**src/rtl/text_char_fetch.sv**
```systemverilog
// Text-mode character fetch: maps pixel position to a VRAM word, reads the cell,
// applies cursor blink and delays position/sync so everything reaches the colour mapper aligned.
module text_char_fetch #(
  parameter int COLS         = 80,
  parameter int ROWS         = 30,
  parameter int READ_LATENCY = 2,
  parameter int BLINK_FRAMES = 30
) (
  input  logic        pixel_clk,
  input  logic        reset,
  input  logic [9:0]  DrawX,
  input  logic [9:0]  DrawY,
  input  logic        hsync,
  input  logic        vsync,
  input  logic        vde,
  output logic [10:0] vram_addr,
  output logic        vram_en,
  input  logic [31:0] vram_rdata,
  input  logic        cursor_en,
  input  logic [11:0] cursor_pos,
  output logic [15:0] char_o,
  output logic        is_inverted,
  output logic [9:0]  DrawX_o,
  output logic [9:0]  DrawY_o,
  output logic        hsync_o,
  output logic        vsync_o,
  output logic        vde_o,
  output logic        frame_tick
);

  localparam int              L       = 1 + READ_LATENCY;
  localparam logic [9:0]      VIS_W   = 10'(COLS * 8);
  localparam logic [9:0]      VIS_H   = 10'(ROWS * 16);
  localparam logic [11:0]     CELLS   = 12'(COLS * ROWS);
  localparam int              CNT_W   = (BLINK_FRAMES > 1) ? $clog2(BLINK_FRAMES) : 1;
  localparam logic [CNT_W-1:0] CNT_MAX = CNT_W'(BLINK_FRAMES - 1);

  typedef struct packed {
    logic       idx0;
    logic       hit;
    logic [9:0] x;
    logic [9:0] y;
    logic       hs;
    logic       vs;
    logic       de;
  } side_t;

  // Syncs are active-low, so their idle (reset) level is 1.
  localparam side_t SIDE_RST = side_t'({1'b0, 1'b0, 10'd0, 10'd0, 1'b1, 1'b1, 1'b0});

  typedef enum logic {BLINK_ON, BLINK_OFF} blink_state_t;

  blink_state_t      blink_state_reg, blink_state_next;
  logic [CNT_W-1:0]  frame_cnt_reg, frame_cnt_next;
  logic [11:0]       cursor_lat_reg;
  logic              vsync_prev_reg;
  logic              blink_on;

  logic [6:0]  col;
  logic [5:0]  row;
  logic [11:0] idx;
  logic        visible;
  logic        cursor_hit;
  side_t       side_in;
  side_t       side_out;
  logic [15:0] char_sel;

  assign col     = DrawX[9:3];
  assign row     = DrawY[9:4];
  assign idx     = 12'(int'(row) * COLS + int'(col));
  assign visible = (DrawX < VIS_W) && (DrawY < VIS_H);

  // Cursor compares against the frame-latched position so a mid-frame move cannot tear.
  assign cursor_hit = cursor_en && visible && (cursor_lat_reg < CELLS) && (idx == cursor_lat_reg);

  assign side_in = side_t'({idx[0], cursor_hit, DrawX, DrawY, hsync, vsync, vde});

  always_ff @(posedge pixel_clk or posedge reset) begin
    if (reset) begin
      vram_addr <= '0;
      vram_en   <= 1'b0;
    end else begin
      vram_en <= visible;
      if (visible) begin
        vram_addr <= idx[11:1];
      end
    end
  end

  genvar gi;
  generate
    for (gi = 0; gi < L; gi++) begin : g_side
      side_t stage_reg;
      side_t stage_d;
      if (gi == 0) begin : g_src
        assign stage_d = side_in;
      end else begin : g_src
        assign stage_d = g_side[gi-1].stage_reg;
      end
      always_ff @(posedge pixel_clk or posedge reset) begin
        if (reset) begin
          stage_reg <= SIDE_RST;
        end else begin
          stage_reg <= stage_d;
        end
      end
    end
  endgenerate

  assign side_out = g_side[L-1].stage_reg;
  assign char_sel = side_out.idx0 ? vram_rdata[31:16] : vram_rdata[15:0];

  always_ff @(posedge pixel_clk or posedge reset) begin
    if (reset) begin
      char_o      <= '0;
      is_inverted <= 1'b0;
      DrawX_o     <= '0;
      DrawY_o     <= '0;
      hsync_o     <= 1'b1;
      vsync_o     <= 1'b1;
      vde_o       <= 1'b0;
    end else begin
      if (side_out.de) begin
        char_o      <= char_sel;
        is_inverted <= char_sel[15] ^ (side_out.hit & blink_on);
      end else begin
        char_o      <= '0;
        is_inverted <= 1'b0;
      end
      DrawX_o <= side_out.x;
      DrawY_o <= side_out.y;
      hsync_o <= side_out.hs;
      vsync_o <= side_out.vs;
      vde_o   <= side_out.de;
    end
  end

  always_ff @(posedge pixel_clk or posedge reset) begin
    if (reset) begin
      vsync_prev_reg  <= 1'b1;
      frame_tick      <= 1'b0;
      cursor_lat_reg  <= '0;
      frame_cnt_reg   <= '0;
      blink_state_reg <= BLINK_ON;
    end else begin
      vsync_prev_reg  <= vsync;
      frame_tick      <= vsync_prev_reg & ~vsync;
      frame_cnt_reg   <= frame_cnt_next;
      blink_state_reg <= blink_state_next;
      if (frame_tick) begin
        cursor_lat_reg <= cursor_pos;
      end
    end
  end

  always_comb begin
    blink_state_next = blink_state_reg;
    frame_cnt_next   = frame_cnt_reg;
    if (frame_tick) begin
      if (frame_cnt_reg == CNT_MAX) begin
        frame_cnt_next   = '0;
        blink_state_next = (blink_state_reg == BLINK_ON) ? BLINK_OFF : BLINK_ON;
      end else begin
        frame_cnt_next = frame_cnt_reg + 1'b1;
      end
    end
  end

  assign blink_on = (blink_state_reg == BLINK_ON);

endmodule
```
**config.mk**
```make
export PLATFORM = asap7
export DESIGN_NAME = text_char_fetch
export DESIGN_NICKNAME = d
export VERILOG_FILES = /design/src/rtl/text_char_fetch.sv
export SDC_FILE = /design/constraint.sdc
export NUM_CORES = 1
export LEC_CHECK = 0
export ABC_CLOCK_PERIOD_IN_PS = 590
export CAP_MARGIN = 25
export CORE_ASPECT_RATIO = 2
export CORE_MARGIN = 1
export CORE_UTILIZATION = 62
export CORNER = BC
export CTS_CLUSTER_SIZE = 14
export DETAILED_ROUTE_END_ITERATION = 10
export DONT_BUFFER_PORTS = 1
export PLACE_DENSITY = 0.81
export SLEW_MARGIN = 20
export SYNTH_ARGS = -nofsm -noshare
export SYNTH_HDL_FRONTEND = slang
export SYNTH_SLANG_ARGS = --single-unit
```
**constraint.sdc**
```tcl
# times in ps, capacitances in fF
create_clock -name pixel_clk -period 590 [get_ports pixel_clk]
set_input_delay 177 -clock pixel_clk [delete_from_list [all_inputs] [get_ports pixel_clk]]
set_output_delay 177 -clock pixel_clk [all_outputs]
set_load 5 [all_outputs]
```
==> impl_metrics.py, run 1 <==
metrics = {
    "status": {
        "status": "complete, no violations",
    },
    "layout": {
        "drive_above_1_share_pct": 22.15,
        "largest_reg_flops": 71,
        "seqCellArea_um2": 54.21,
        "fill_cells": 597,
        "syn2layout_area_growth_pct": 17.92,
        "final_cells": 768,
        "finalNetCount": 710,
        "num_antenna_cells": 0,
        "multiInputGateArea_um2": 20.16,
    },
    "die": {
        "rows": 59,
        "chipWidth_um": 10.12,
        "design.core.area_um2": 128.2,
        "initial_core_util_pct": 63.74,
        "dieArea_um2": 184.4,
        "chipHeight_um": 18.23,
        "ioPinCount": 123,
    },
    "sta": {
        "timing.setup.tns_ps": 0,
        "worst_slew_pin_slew_ps": 107.4,
        "setup_viol": 0,
        "finalCritPeriodShare_pct": 60.22,
        "finalClockSkew_ps": 4.562,
        "fin_crit_ps": 355.3,
        "max_freq_mhz": 2814,
        "rsz0062_at_grt": "false",
        "whs_ps": 27.62,
        "hold_viol_final": 0,
        "drv_slew": 0,
        "slew_headroom_pct": 66.43,
    },
    "cts": {
        "clock_latency_ps": 62,
        "cts-resized-gates": 0,
        "cts_root_buf": "BUFx4",
        "postCtsSetupRepairBufs": 0,
        "holdBufCountCts": 0,
        "cts_buffer_depth": 2,
        "numCtsBuffers": 17,
        "clk_pin_slew_ps": 13,
        "clkSinkCount": 143,
        "cts_tree": "built",
        "htreeDepth": 4,
    },
    "route": {
        "ant_nets": 0,
        "routed_via_density": 5.277,
        "dr.pass1.iters": 4,
        "dr_total_vias": 4053,
        "drt-total-wl_um": 1160,
        "drt-initial-drc-count": 111,
        "wl_per_cell_um": 1.510,
        "drc_errors": 0,
    },
    "yosys": {
        "synth-seq-cells": 143,
        "yosysUniqueCellTypes": 36,
        "ys_seq_area_share_pct": 66.36,
        "syn-instance-count": 485,
        "avgSynthCellArea_um2": 0.1684,
        "netlist_area_um2": 81.69,
        "ys_warn_count": 1,
    },
    "placement": {
        "dp_hpwl_um": 927.2,
        "placed_cells": 736,
        "port-buffer-count": 0,
        "place_congestion": 0.5248,
    },
    "global_routing": {
        "grt-ovfl-total": 0,
        "track_usage_pct": 8.184,
        "grt_pass1_wl_um": 1875,
        "grt_pass1_vias": 4092,
        "grt_max_degree": 46,
    },
    "critical_path": {
        "arrival_ps": 397,
        "cp.required_ps": 632,
        "start_kind": "input port",
        "end_kind": "register",
        "path_class": "input port to register",
        "worst-path-max-fanout": 7,
    },
    "power": {
        "p_sw_share_pct": 31.33,
        "p_clk_share_pct": 41.6,
        "ir_drop_mv": 2.923,
        "internal_power_uw": 575.1,
        "p_switching_uw": 262.4,
        "p_leak_uw": 0.04032,
        "p_per_area_mw_per_mm2": 8694,
        "power_uw": 837.5,
        "sequentialPowerShare_pct": 42.0,
        "combPwrFrac_pct": 16.4,
    },
    "hold_path": {
        "hp-class": "register to register",
    },
    "run": {
        "cap_viol_max_count": 0,
    },
}
[final cells by class]
| type | instances | area share (%) |
|---|---|---|
| tie | 143 | 6.493 |
| multi-input combinational | 191 | 20.93 |
| clock buffer | 18 | 3.678 |
| inverter | 137 | 6.281 |
| timing repair buffer | 4 | 0.6054 |
| clock inverter | 14 | 2.164 |
| sequential | 143 | 56.27 |
| tap | 118 | 3.572 |
[cells by family (layout without fill, tap and decap cells)]
family                   after synthesis  count (layout)  share of synthesized area (%)
buffers and inverters                150             173                          8.906
flip-flops                           143             143                          66.36
AND/OR/NAND/NOR                       92              92                          10.05
AO/OA/AOI/OAI                         73              73                          9.299
XOR/XNOR                              22              22                          4.426
adder cells (fa/ha/maj)                4               4                         0.9102
other                                  1             143                        0.05354
[power groups by stage]
| stage | Combinational (uW) | Sequential (uW) | Clock (uW) |
|---|---|---|---|
| after floorplan | 130 | 358 | 0 |
| after global placement | 134 | 357 | 0 |
| after detailed placement | 137 | 358 | 0 |
| after CTS | 138 | 352 | 352 |
| after global routing | 143 | 354 | 363 |
| final | 137 | 352 | 349 |
[worst paths after layout]
| path | from | to | slack, ps | depth (start not counted) |
|---|---|---|---|---|
| worst max-delay path | DrawY[5] | g_side[0].stage_reg[23]$_DFF_PP0_ | 235 | 10 |
| worst min-delay path | g_side[1].stage_reg[3]$_DFF_PP0_ | g_side[2].stage_reg[3]$_DFF_PP0_ | 28 | 1 |
| worst max register to register | g_side[2].stage_reg[16]$_DFF_PP0_ | is_inverted$_DFF_PP0_ | 378 | 4 |
| worst min register to register | g_side[1].stage_reg[3]$_DFF_PP0_ | g_side[2].stage_reg[3]$_DFF_PP0_ | 28 | 1 |
| max in group asynchronous | reset | char_o[11]$_DFF_PP0_ | 383 | 3 |
| min in group asynchronous | reset | g_side[2].stage_reg[14]$_DFF_PP0_ | 112 | 1 |
[layout by cell type (no fill, tap or decap), types with 2 or more instances in the layout]
master / count
CKINVDCx6p67: 2
OAI22x1: 2
OR3x1: 3
DFFASRHQNx1: 143
AO221x1: 2
OA21x2: 26
XNOR2x2: 5
TIEHIx1: 143
AO21x2: 2
XOR2x2: 11
BUFx10: 16
INVx1: 134
AND4x1: 2
INVx2: 2
BUFx3: 3
OR2x2: 11
OA211x2: 3
OR3x2: 2
INVx5: 8
OAI21x1: 3
NAND2x1: 24
AO21x1: 30
INVx3: 2
XNOR2x1: 3
INVx4: 2
AND2x2: 39
NOR2x1: 7
FAx1: 3
XOR2x1: 3
[synthesized netlist by cell type]
master	n	area, um2
XOR2x1	3	0.5249
OR3x2	2	0.2041
OA22x2	1	0.1458
NOR2x1	7	0.6124
OAI22x1	2	0.2916
AND2x4	1	0.1458
OA211x2	3	0.3499
AOI211x1	1	0.1750
XOR2x2	11	1.764
XNOR2x1	3	0.5249
AO22x1	1	0.1312
AND4x2	1	0.1166
OR3x1	3	0.2624
FAx1	3	0.6124
AND3x1	1	0.08748
AO31x2	1	0.2333
INVx2	2	0.1166
AO21x1	30	2.624
AND2x2	39	3.412
INVx1	135	5.905
OR4x1	1	0.1021
BUFx2	8	0.5832
AND4x1	2	0.2041
DFFASRHQNx1	143	54.21
TIEHIx1	1	0.04374
OA21x2	26	2.654
AO21x2	2	0.2041
BUFx3	1	0.08748
NAND2x1	24	2.100
OAI21x1	3	0.3499
AO221x1	2	0.2916
BUFx6f	4	0.5832
XNOR2x2	5	0.8019
MAJx2	1	0.1312
OR2x2	11	0.9623
AO22x2	1	0.1458
[worst max-delay path, cell delays in order]
cell,delay (ps)
XNOR2x1,19
NOR2x1,17
FAx1,35
XOR2x1,24
XNOR2x1,20
XNOR2x1,19
AO21x2,19
XOR2x1,18
AO221x1,24
AND4x2,24
[per-layer routing]
metal	GRT usage [%]	routed length [um]	vias to the layer above
M1	-	-	1563
M2	12.58	283	2205
M3	18.94	660	228
M4	4.739	154	57
M5	3.684	62	0
M6	0	0	0
M7	0	0	-
[metrics by stage]
step           cell area (um2)  utilization (%)  setup slack [ps]
3_5_place_dp             90.70            70.77             179.4
4_1_cts                  96.33            75.16             237.8
5_1_grt                  96.33            75.16             232.7
3_3_place_gp             90.38            70.52             184.3
6_report                 96.33            75.16             234.7
2_1_floorplan            87.90                -             33.31
Power figures use the tool's default switching activity.
==> inputs of run 2 (changes only) <==
--- a/config.mk
+++ b/config.mk
@@ -5,7 +5,7 @@
 export SDC_FILE = /design/constraint.sdc
 export NUM_CORES = 1
 export LEC_CHECK = 0
-export ABC_CLOCK_PERIOD_IN_PS = 590
+export ABC_CLOCK_PERIOD_IN_PS = 350
 export CAP_MARGIN = 25
 export CORE_ASPECT_RATIO = 2
 export CORE_MARGIN = 1
==> constraint.sdc (replaced) <==
# times in ps, capacitances in fF
create_clock -name pixel_clk -period 350 [get_ports pixel_clk]
set_input_delay 105 -clock pixel_clk [delete_from_list [all_inputs] [get_ports pixel_clk]]
set_output_delay 105 -clock pixel_clk [all_outputs]
set_load 5 [all_outputs]
==> run 2 against run 1 <==
Non-clock buffer count rose by 3. Power rose by 68%. Clock power rose by 66%. Routed wire length rose by 6.3%. Clock skew fell by 0.53 ps. Die area did not move. Global-route usage rose by 0.49 points. Worst setup slack got worse by 170 ps. Combinational power rose by 70%. Count of clock-buffer cells in the layout rose by 1. Sequential cell count did not move.
==> impl_metrics.py, run 2 (synthesized netlist as in run 1, its figures left out) <==
metrics = {
    "status": {
        "status": "complete, no violations",
    },
    "sta": {
        "setup_ws_ps": 61.43,
        "hold_viol_final": 0,
        "fin_crit_ps": 288.6,
        "setup_viol": 0,
        "drv_slew": 0,
        "worst_slew_pin_slew_ps": 87.50,
        "timing.setup.tns_ps": 0,
        "finalClockSkew_ps": 4.030,
        "finalCritPeriodShare_pct": 82.45,
        "slew_headroom_pct": 72.66,
        "max_freq_mhz": 3465,
        "rsz0062_at_grt": "false",
    },
    "global_routing": {
        "grt_use_m3_pct": 20.50,
        "grt_use_m2_pct": 13.71,
        "grt_pass1_wl_um": 1988,
        "grt_pass1_vias": 4295,
        "grt_most_used_layer": "M3",
        "grt_use_m4_pct": 4.605,
        "track_usage_pct": 8.670,
        "grt-ovfl-total": 0,
        "grt_max_degree": 67,
    },
    "cts": {
        "clk_pin_slew_ps": 13,
        "numCtsBuffers": 17,
        "cts_root_buf": "BUFx4",
        "cts_tree": "built",
        "clock_latency_ps": 61,
        "htreeDepth": 4,
        "cts_buffer_depth": 2,
        "clkSinkCount": 143,
        "postCtsSetupRepairBufs": 0,
        "cts-resized-gates": 0,
        "holdBufCountCts": 0,
    },
    "layout": {
        "fin_area_um2": 96.53,
        "largest_reg_flops": 71,
        "syn2layout_area_growth_pct": 18.17,
        "seqCellArea_um2": 54.21,
        "finalNetCount": 713,
        "multiInputGateArea_um2": 20.16,
        "fill_cells": 594,
        "final_cell_mix": "DFFASRHQNx1, TIEHIx1, INVx1, AND2x2, AO21x1",
        "post-route-util_pct": 75.32,
        "drive_above_1_share_pct": 22.51,
        "num_antenna_cells": 0,
    },
    "route": {
        "drt-initial-drc-count": 100,
        "dr.pass1.iters": 4,
        "wl_per_cell_um": 1.599,
        "drc_errors": 0,
        "routed_via_density": 5.494,
        "drt-total-wl_um": 1233,
        "ant_nets": 0,
        "dr_total_vias": 4236,
    },
    "die": {
        "design.core.area_um2": 128.2,
        "dieArea_um2": 184.4,
        "chipWidth_um": 10.12,
        "chipHeight_um": 18.23,
        "ioPinCount": 123,
        "initial_core_util_pct": 63.74,
        "rows": 59,
    },
    "placement": {
        "place_congestion": 0.5334,
        "dp_hpwl_um": 961.7,
        "port-buffer-count": 0,
        "pre_cts_slack_ps": 7.396,
        "placed_cell_area_um2": 90.70,
    },
    "critical_path": {
        "end_kind": "register",
        "cp.required_ps": 392,
        "r2r_cells": 4,
        "start_kind": "input port",
        "r2r_start": "g_side[2].stage_reg[16]$_DFF_PP0_",
        "arrival_ps": 330,
        "r2r_slack_ps": 141,
        "reg2reg_to": "is_inverted$_DFF_PP0_",
        "worst-path-max-fanout": 11,
        "path_class": "input port to register",
    },
    "hold_path": {
        "whs_path_depth": 1,
        "hp-class": "register to register",
        "hold_end": "DrawY_o[1]$_DFF_PP0_",
        "worstHoldStart": "g_side[2].stage_reg[4]$_DFF_PP0_",
    },
    "power": {
        "p_leak_uw": 0.04048,
        "p_per_area_mw_per_mm2": 14540,
        "ir_drop_mv": 5.742,
    },
    "run": {
        "cap_viol_max_count": 0,
    },
}
[run 2: cell count changes in the layout (fill, tap and decap cells not counted), sizes merged]
cell  previous run  this run
INV            148       147
BUF             22        26
[run 2: worst max path at each step]
stage	start	depth (start not counted)	endpoint
2_1_floorplan	DrawY[7]	11	g_side[0].stage_reg[23]$_DFF_PP0_
4_1_cts	DrawY[7]	10	g_side[0].stage_reg[23]$_DFF_PP0_
6_report	DrawY[7]	10	g_side[0].stage_reg[23]$_DFF_PP0_
3_5_place_dp	DrawY[7]	10	g_side[0].stage_reg[23]$_DFF_PP0_
5_1_grt	DrawY[7]	10	g_side[0].stage_reg[23]$_DFF_PP0_
3_3_place_gp	DrawY[7]	10	g_side[0].stage_reg[23]$_DFF_PP0_
[run 2: critical path: stages]
cell	delay, ps
XNOR2x1	20
NOR2x1	16
FAx1	35
XOR2x1	25
XNOR2x1	20
XNOR2x1	19
AO21x2	19
XOR2x1	19
AO221x1	25
AND4x2	24
[run 2: power breakdown]
group / internal [uW] / switching [uW]
sequential: 555 / 38.9
combinational: 102 / 130
clock: 312 / 266
[run 2: layout make-up]
type                       instances  share of cell area (%)
multi-input combinational        191                   20.89
tie                              143                   6.479
sequential                       143                   56.15
clock buffer                      19                   3.746
clock inverter                    13                   1.963
timing repair buffer               7                  0.9364
inverter                         137                   6.268
tap                              118                   3.564
[run 2: routing by layer]
layer	wire length, um	vias up
M6	0	0
M7	0	-
M1	-	1568
M2	302	2349
M4	152	66
M5	67	2
M3	710	251
[run 2: metrics by stage]
step / total power [uW] / hold slack (ps) / cells
6_report: 1404 / 27.51 / 771
5_1_grt: 1443 / 26.82 / 771
4_1_cts: 1409 / 26.41 / 770
3_5_place_dp: 834.8 / 31.05 / 738
3_3_place_gp: 828.6 / 30.86 / 738
2_1_floorplan: 819.9 / 30.83 / 627
==> inputs of run 3 (changes only) <==
--- a/config.mk
+++ b/config.mk
@@ -5,7 +5,7 @@
 export SDC_FILE = /design/constraint.sdc
 export NUM_CORES = 1
 export LEC_CHECK = 0
-export ABC_CLOCK_PERIOD_IN_PS = 350
+export ABC_CLOCK_PERIOD_IN_PS = 280
 export CAP_MARGIN = 25
 export CORE_ASPECT_RATIO = 2
 export CORE_MARGIN = 1
==> constraint.sdc (replaced) <==
# times in ps, capacitances in fF
create_clock -name pixel_clk -period 280 [get_ports pixel_clk]
set_input_delay 84 -clock pixel_clk [delete_from_list [all_inputs] [get_ports pixel_clk]]
set_output_delay 84 -clock pixel_clk [all_outputs]
set_load 5 [all_outputs]
==> run 3 against run 2 <==
Sequential cell count unchanged. Core utilization is 0.16 points higher. Sequential power increased by 25%. Cell area grew 0.21%. Worst hold slack got worse by 18 ps. Critical path depth stayed put. Power grew 25%. Non-clock buffer count up 7. Worst setup slack worse by 37 ps. Register-to-register slack got worse by 43 ps. Critical endpoint unchanged.
==> impl_metrics.py, run 3 (synthesized netlist as in run 1, its figures left out) <==
metrics = {
    "cts": {
        "numCtsBuffers": 17,
        "cts_buffer_depth": 2,
        "clk_pin_slew_ps": 13,
        "holdBufCountCts": 0,
        "clock_latency_ps": 62,
        "clkSinkCount": 143,
        "cts_root_buf": "BUFx4",
        "postCtsSetupRepairBufs": 0,
        "htreeDepth": 4,
        "cts-resized-gates": 0,
        "cts_tree": "built",
    },
    "global_routing": {
        "grt_max_degree": 49,
        "grt-ovfl-total": 0,
        "grt_pass1_wl_um": 1919,
        "track_usage_pct": 8.472,
        "grt_pass1_vias": 4202,
    },
    "status": {
        "status": "complete, no violations",
    },
    "route": {
        "ant_nets": 0,
        "drt-total-wl_um": 1217,
        "routed_via_density": 5.450,
        "dr.pass1.iters": 4,
        "drc_errors": 0,
        "wl_per_cell_um": 1.566,
        "dr_total_vias": 4235,
        "drt-initial-drc-count": 89,
    },
    "layout": {
        "finalNetCount": 720,
        "final_cells": 777,
        "num_antenna_cells": 0,
        "largest_reg_flops": 71,
        "syn2layout_area_growth_pct": 18.42,
        "fin_area_um2": 96.74,
        "final_cell_mix": "DFFASRHQNx1, TIEHIx1, INVx1, AND2x2, AO21x1",
        "drive_above_1_share_pct": 23.22,
    },
    "placement": {
        "port-buffer-count": 0,
        "placed_cell_area_um2": 91.46,
        "dp_hpwl_um": 976.5,
        "placed_cells": 746,
        "place_congestion": 0.5759,
    },
    "sta": {
        "hold_viol_final": 0,
        "worst_slew_pin_slew_ps": 129.4,
        "fin_crit_ps": 255.3,
        "drv_slew": 0,
        "whs_ps": 9.247,
        "finalClockSkew_ps": 3.902,
        "slew_headroom_pct": 59.55,
        "rsz0062_at_grt": "false",
        "finalCritPeriodShare_pct": 91.17,
        "setup_viol": 0,
        "max_freq_mhz": 3918,
    },
    "die": {
        "design.core.area_um2": 128.2,
        "chipWidth_um": 10.12,
        "chipHeight_um": 18.23,
        "ioPinCount": 123,
        "dieArea_um2": 184.4,
        "initial_core_util_pct": 63.74,
        "rows": 59,
    },
    "critical_path": {
        "cp.required_ps": 322,
        "r2r_slack_ps": 98,
        "reg2reg_to": "g_side[0].stage_reg[23]$_DFF_PP0_",
        "path_class": "input port to register",
        "r2r_start": "cursor_lat_reg[0]$_DFFE_PP0P_",
        "r2r_cells": 6,
        "start_kind": "input port",
        "worst-path-max-fanout": 11,
        "end_kind": "register",
        "arrival_ps": 298,
    },
    "hold_path": {
        "whs_path_depth": 0,
        "worstHoldStart": "DrawY[2]",
        "hp-class": "input port to register",
        "hold_end": "g_side[0].stage_reg[5]$_DFF_PP0_",
    },
    "power": {
        "p_leak_uw": 0.04083,
        "p_per_area_mw_per_mm2": 18190,
        "ir_drop_mv": 5.897,
    },
    "run": {
        "cap_viol_max_count": 0,
    },
}
[run 3: how the worst max path moves through the flow]
stage	start	endpoint	slack, ps	cells past startpoint
finish	DrawY[7]	g_side[0].stage_reg[23]$_DFF_PP0_	25	10
global route	DrawY[7]	g_side[0].stage_reg[23]$_DFF_PP0_	23	10
CTS	DrawY[7]	g_side[0].stage_reg[23]$_DFF_PP0_	27	10
detailed placement	DrawY[7]	g_side[0].stage_reg[23]$_DFF_PP0_	-28	10
global placement	DrawY[7]	g_side[0].stage_reg[23]$_DFF_PP0_	-23	10
floorplan	DrawY[7]	g_side[0].stage_reg[23]$_DFF_PP0_	-43	11
[run 3: where the power goes]
part	internal, uW	switching [uW]
clock network	393	326
registers	694	48.5
logic	133	165
total	1220	540
[run 3: area by class of cell]
class | count | area, um2
sequential | 143 | 54.21
fill | 600 | 31.43
tap | 118 | 3.441
clock inverter | 13 | 1.677
timing repair buffer | 14 | 1.341
inverter | 137 | 6.051
clock buffer | 18 | 3.601
multi-input combinational | 191 | 20.16
tie | 143 | 6.255
[run 3: worst max-delay path, cell delays in order]
cell,delay [ps]
XNOR2x1,17
NOR2x1,14
FAx1,31
XOR2x1,24
XNOR2x1,19
XNOR2x1,18
AO21x2,19
XOR2x1,19
AO221x1,26
AND4x2,24
[run 3: per-layer routing]
layer  GRT usage, %  wire length (um)  up-vias
M1                -                 -     1583
M2            12.79               304     2316
M3            19.89               686      263
M4            4.313               148       73
M5            4.272                77        0
M6                0                 0        0
M7                0                 0        -
[run 3: metrics by stage]
stage          power (uW)  setup slack (ps)  TNS, ps  util (%)
6_report             1760             24.74        0     75.47
5_1_grt              1807             23.34        0     75.47
4_1_cts              1767             27.28        0     75.47
3_5_place_dp         1052            -28.27   -53.60     71.36
3_3_place_gp         1044            -22.72   -37.18     71.36
2_1_floorplan        1025            -42.90   -90.12         -
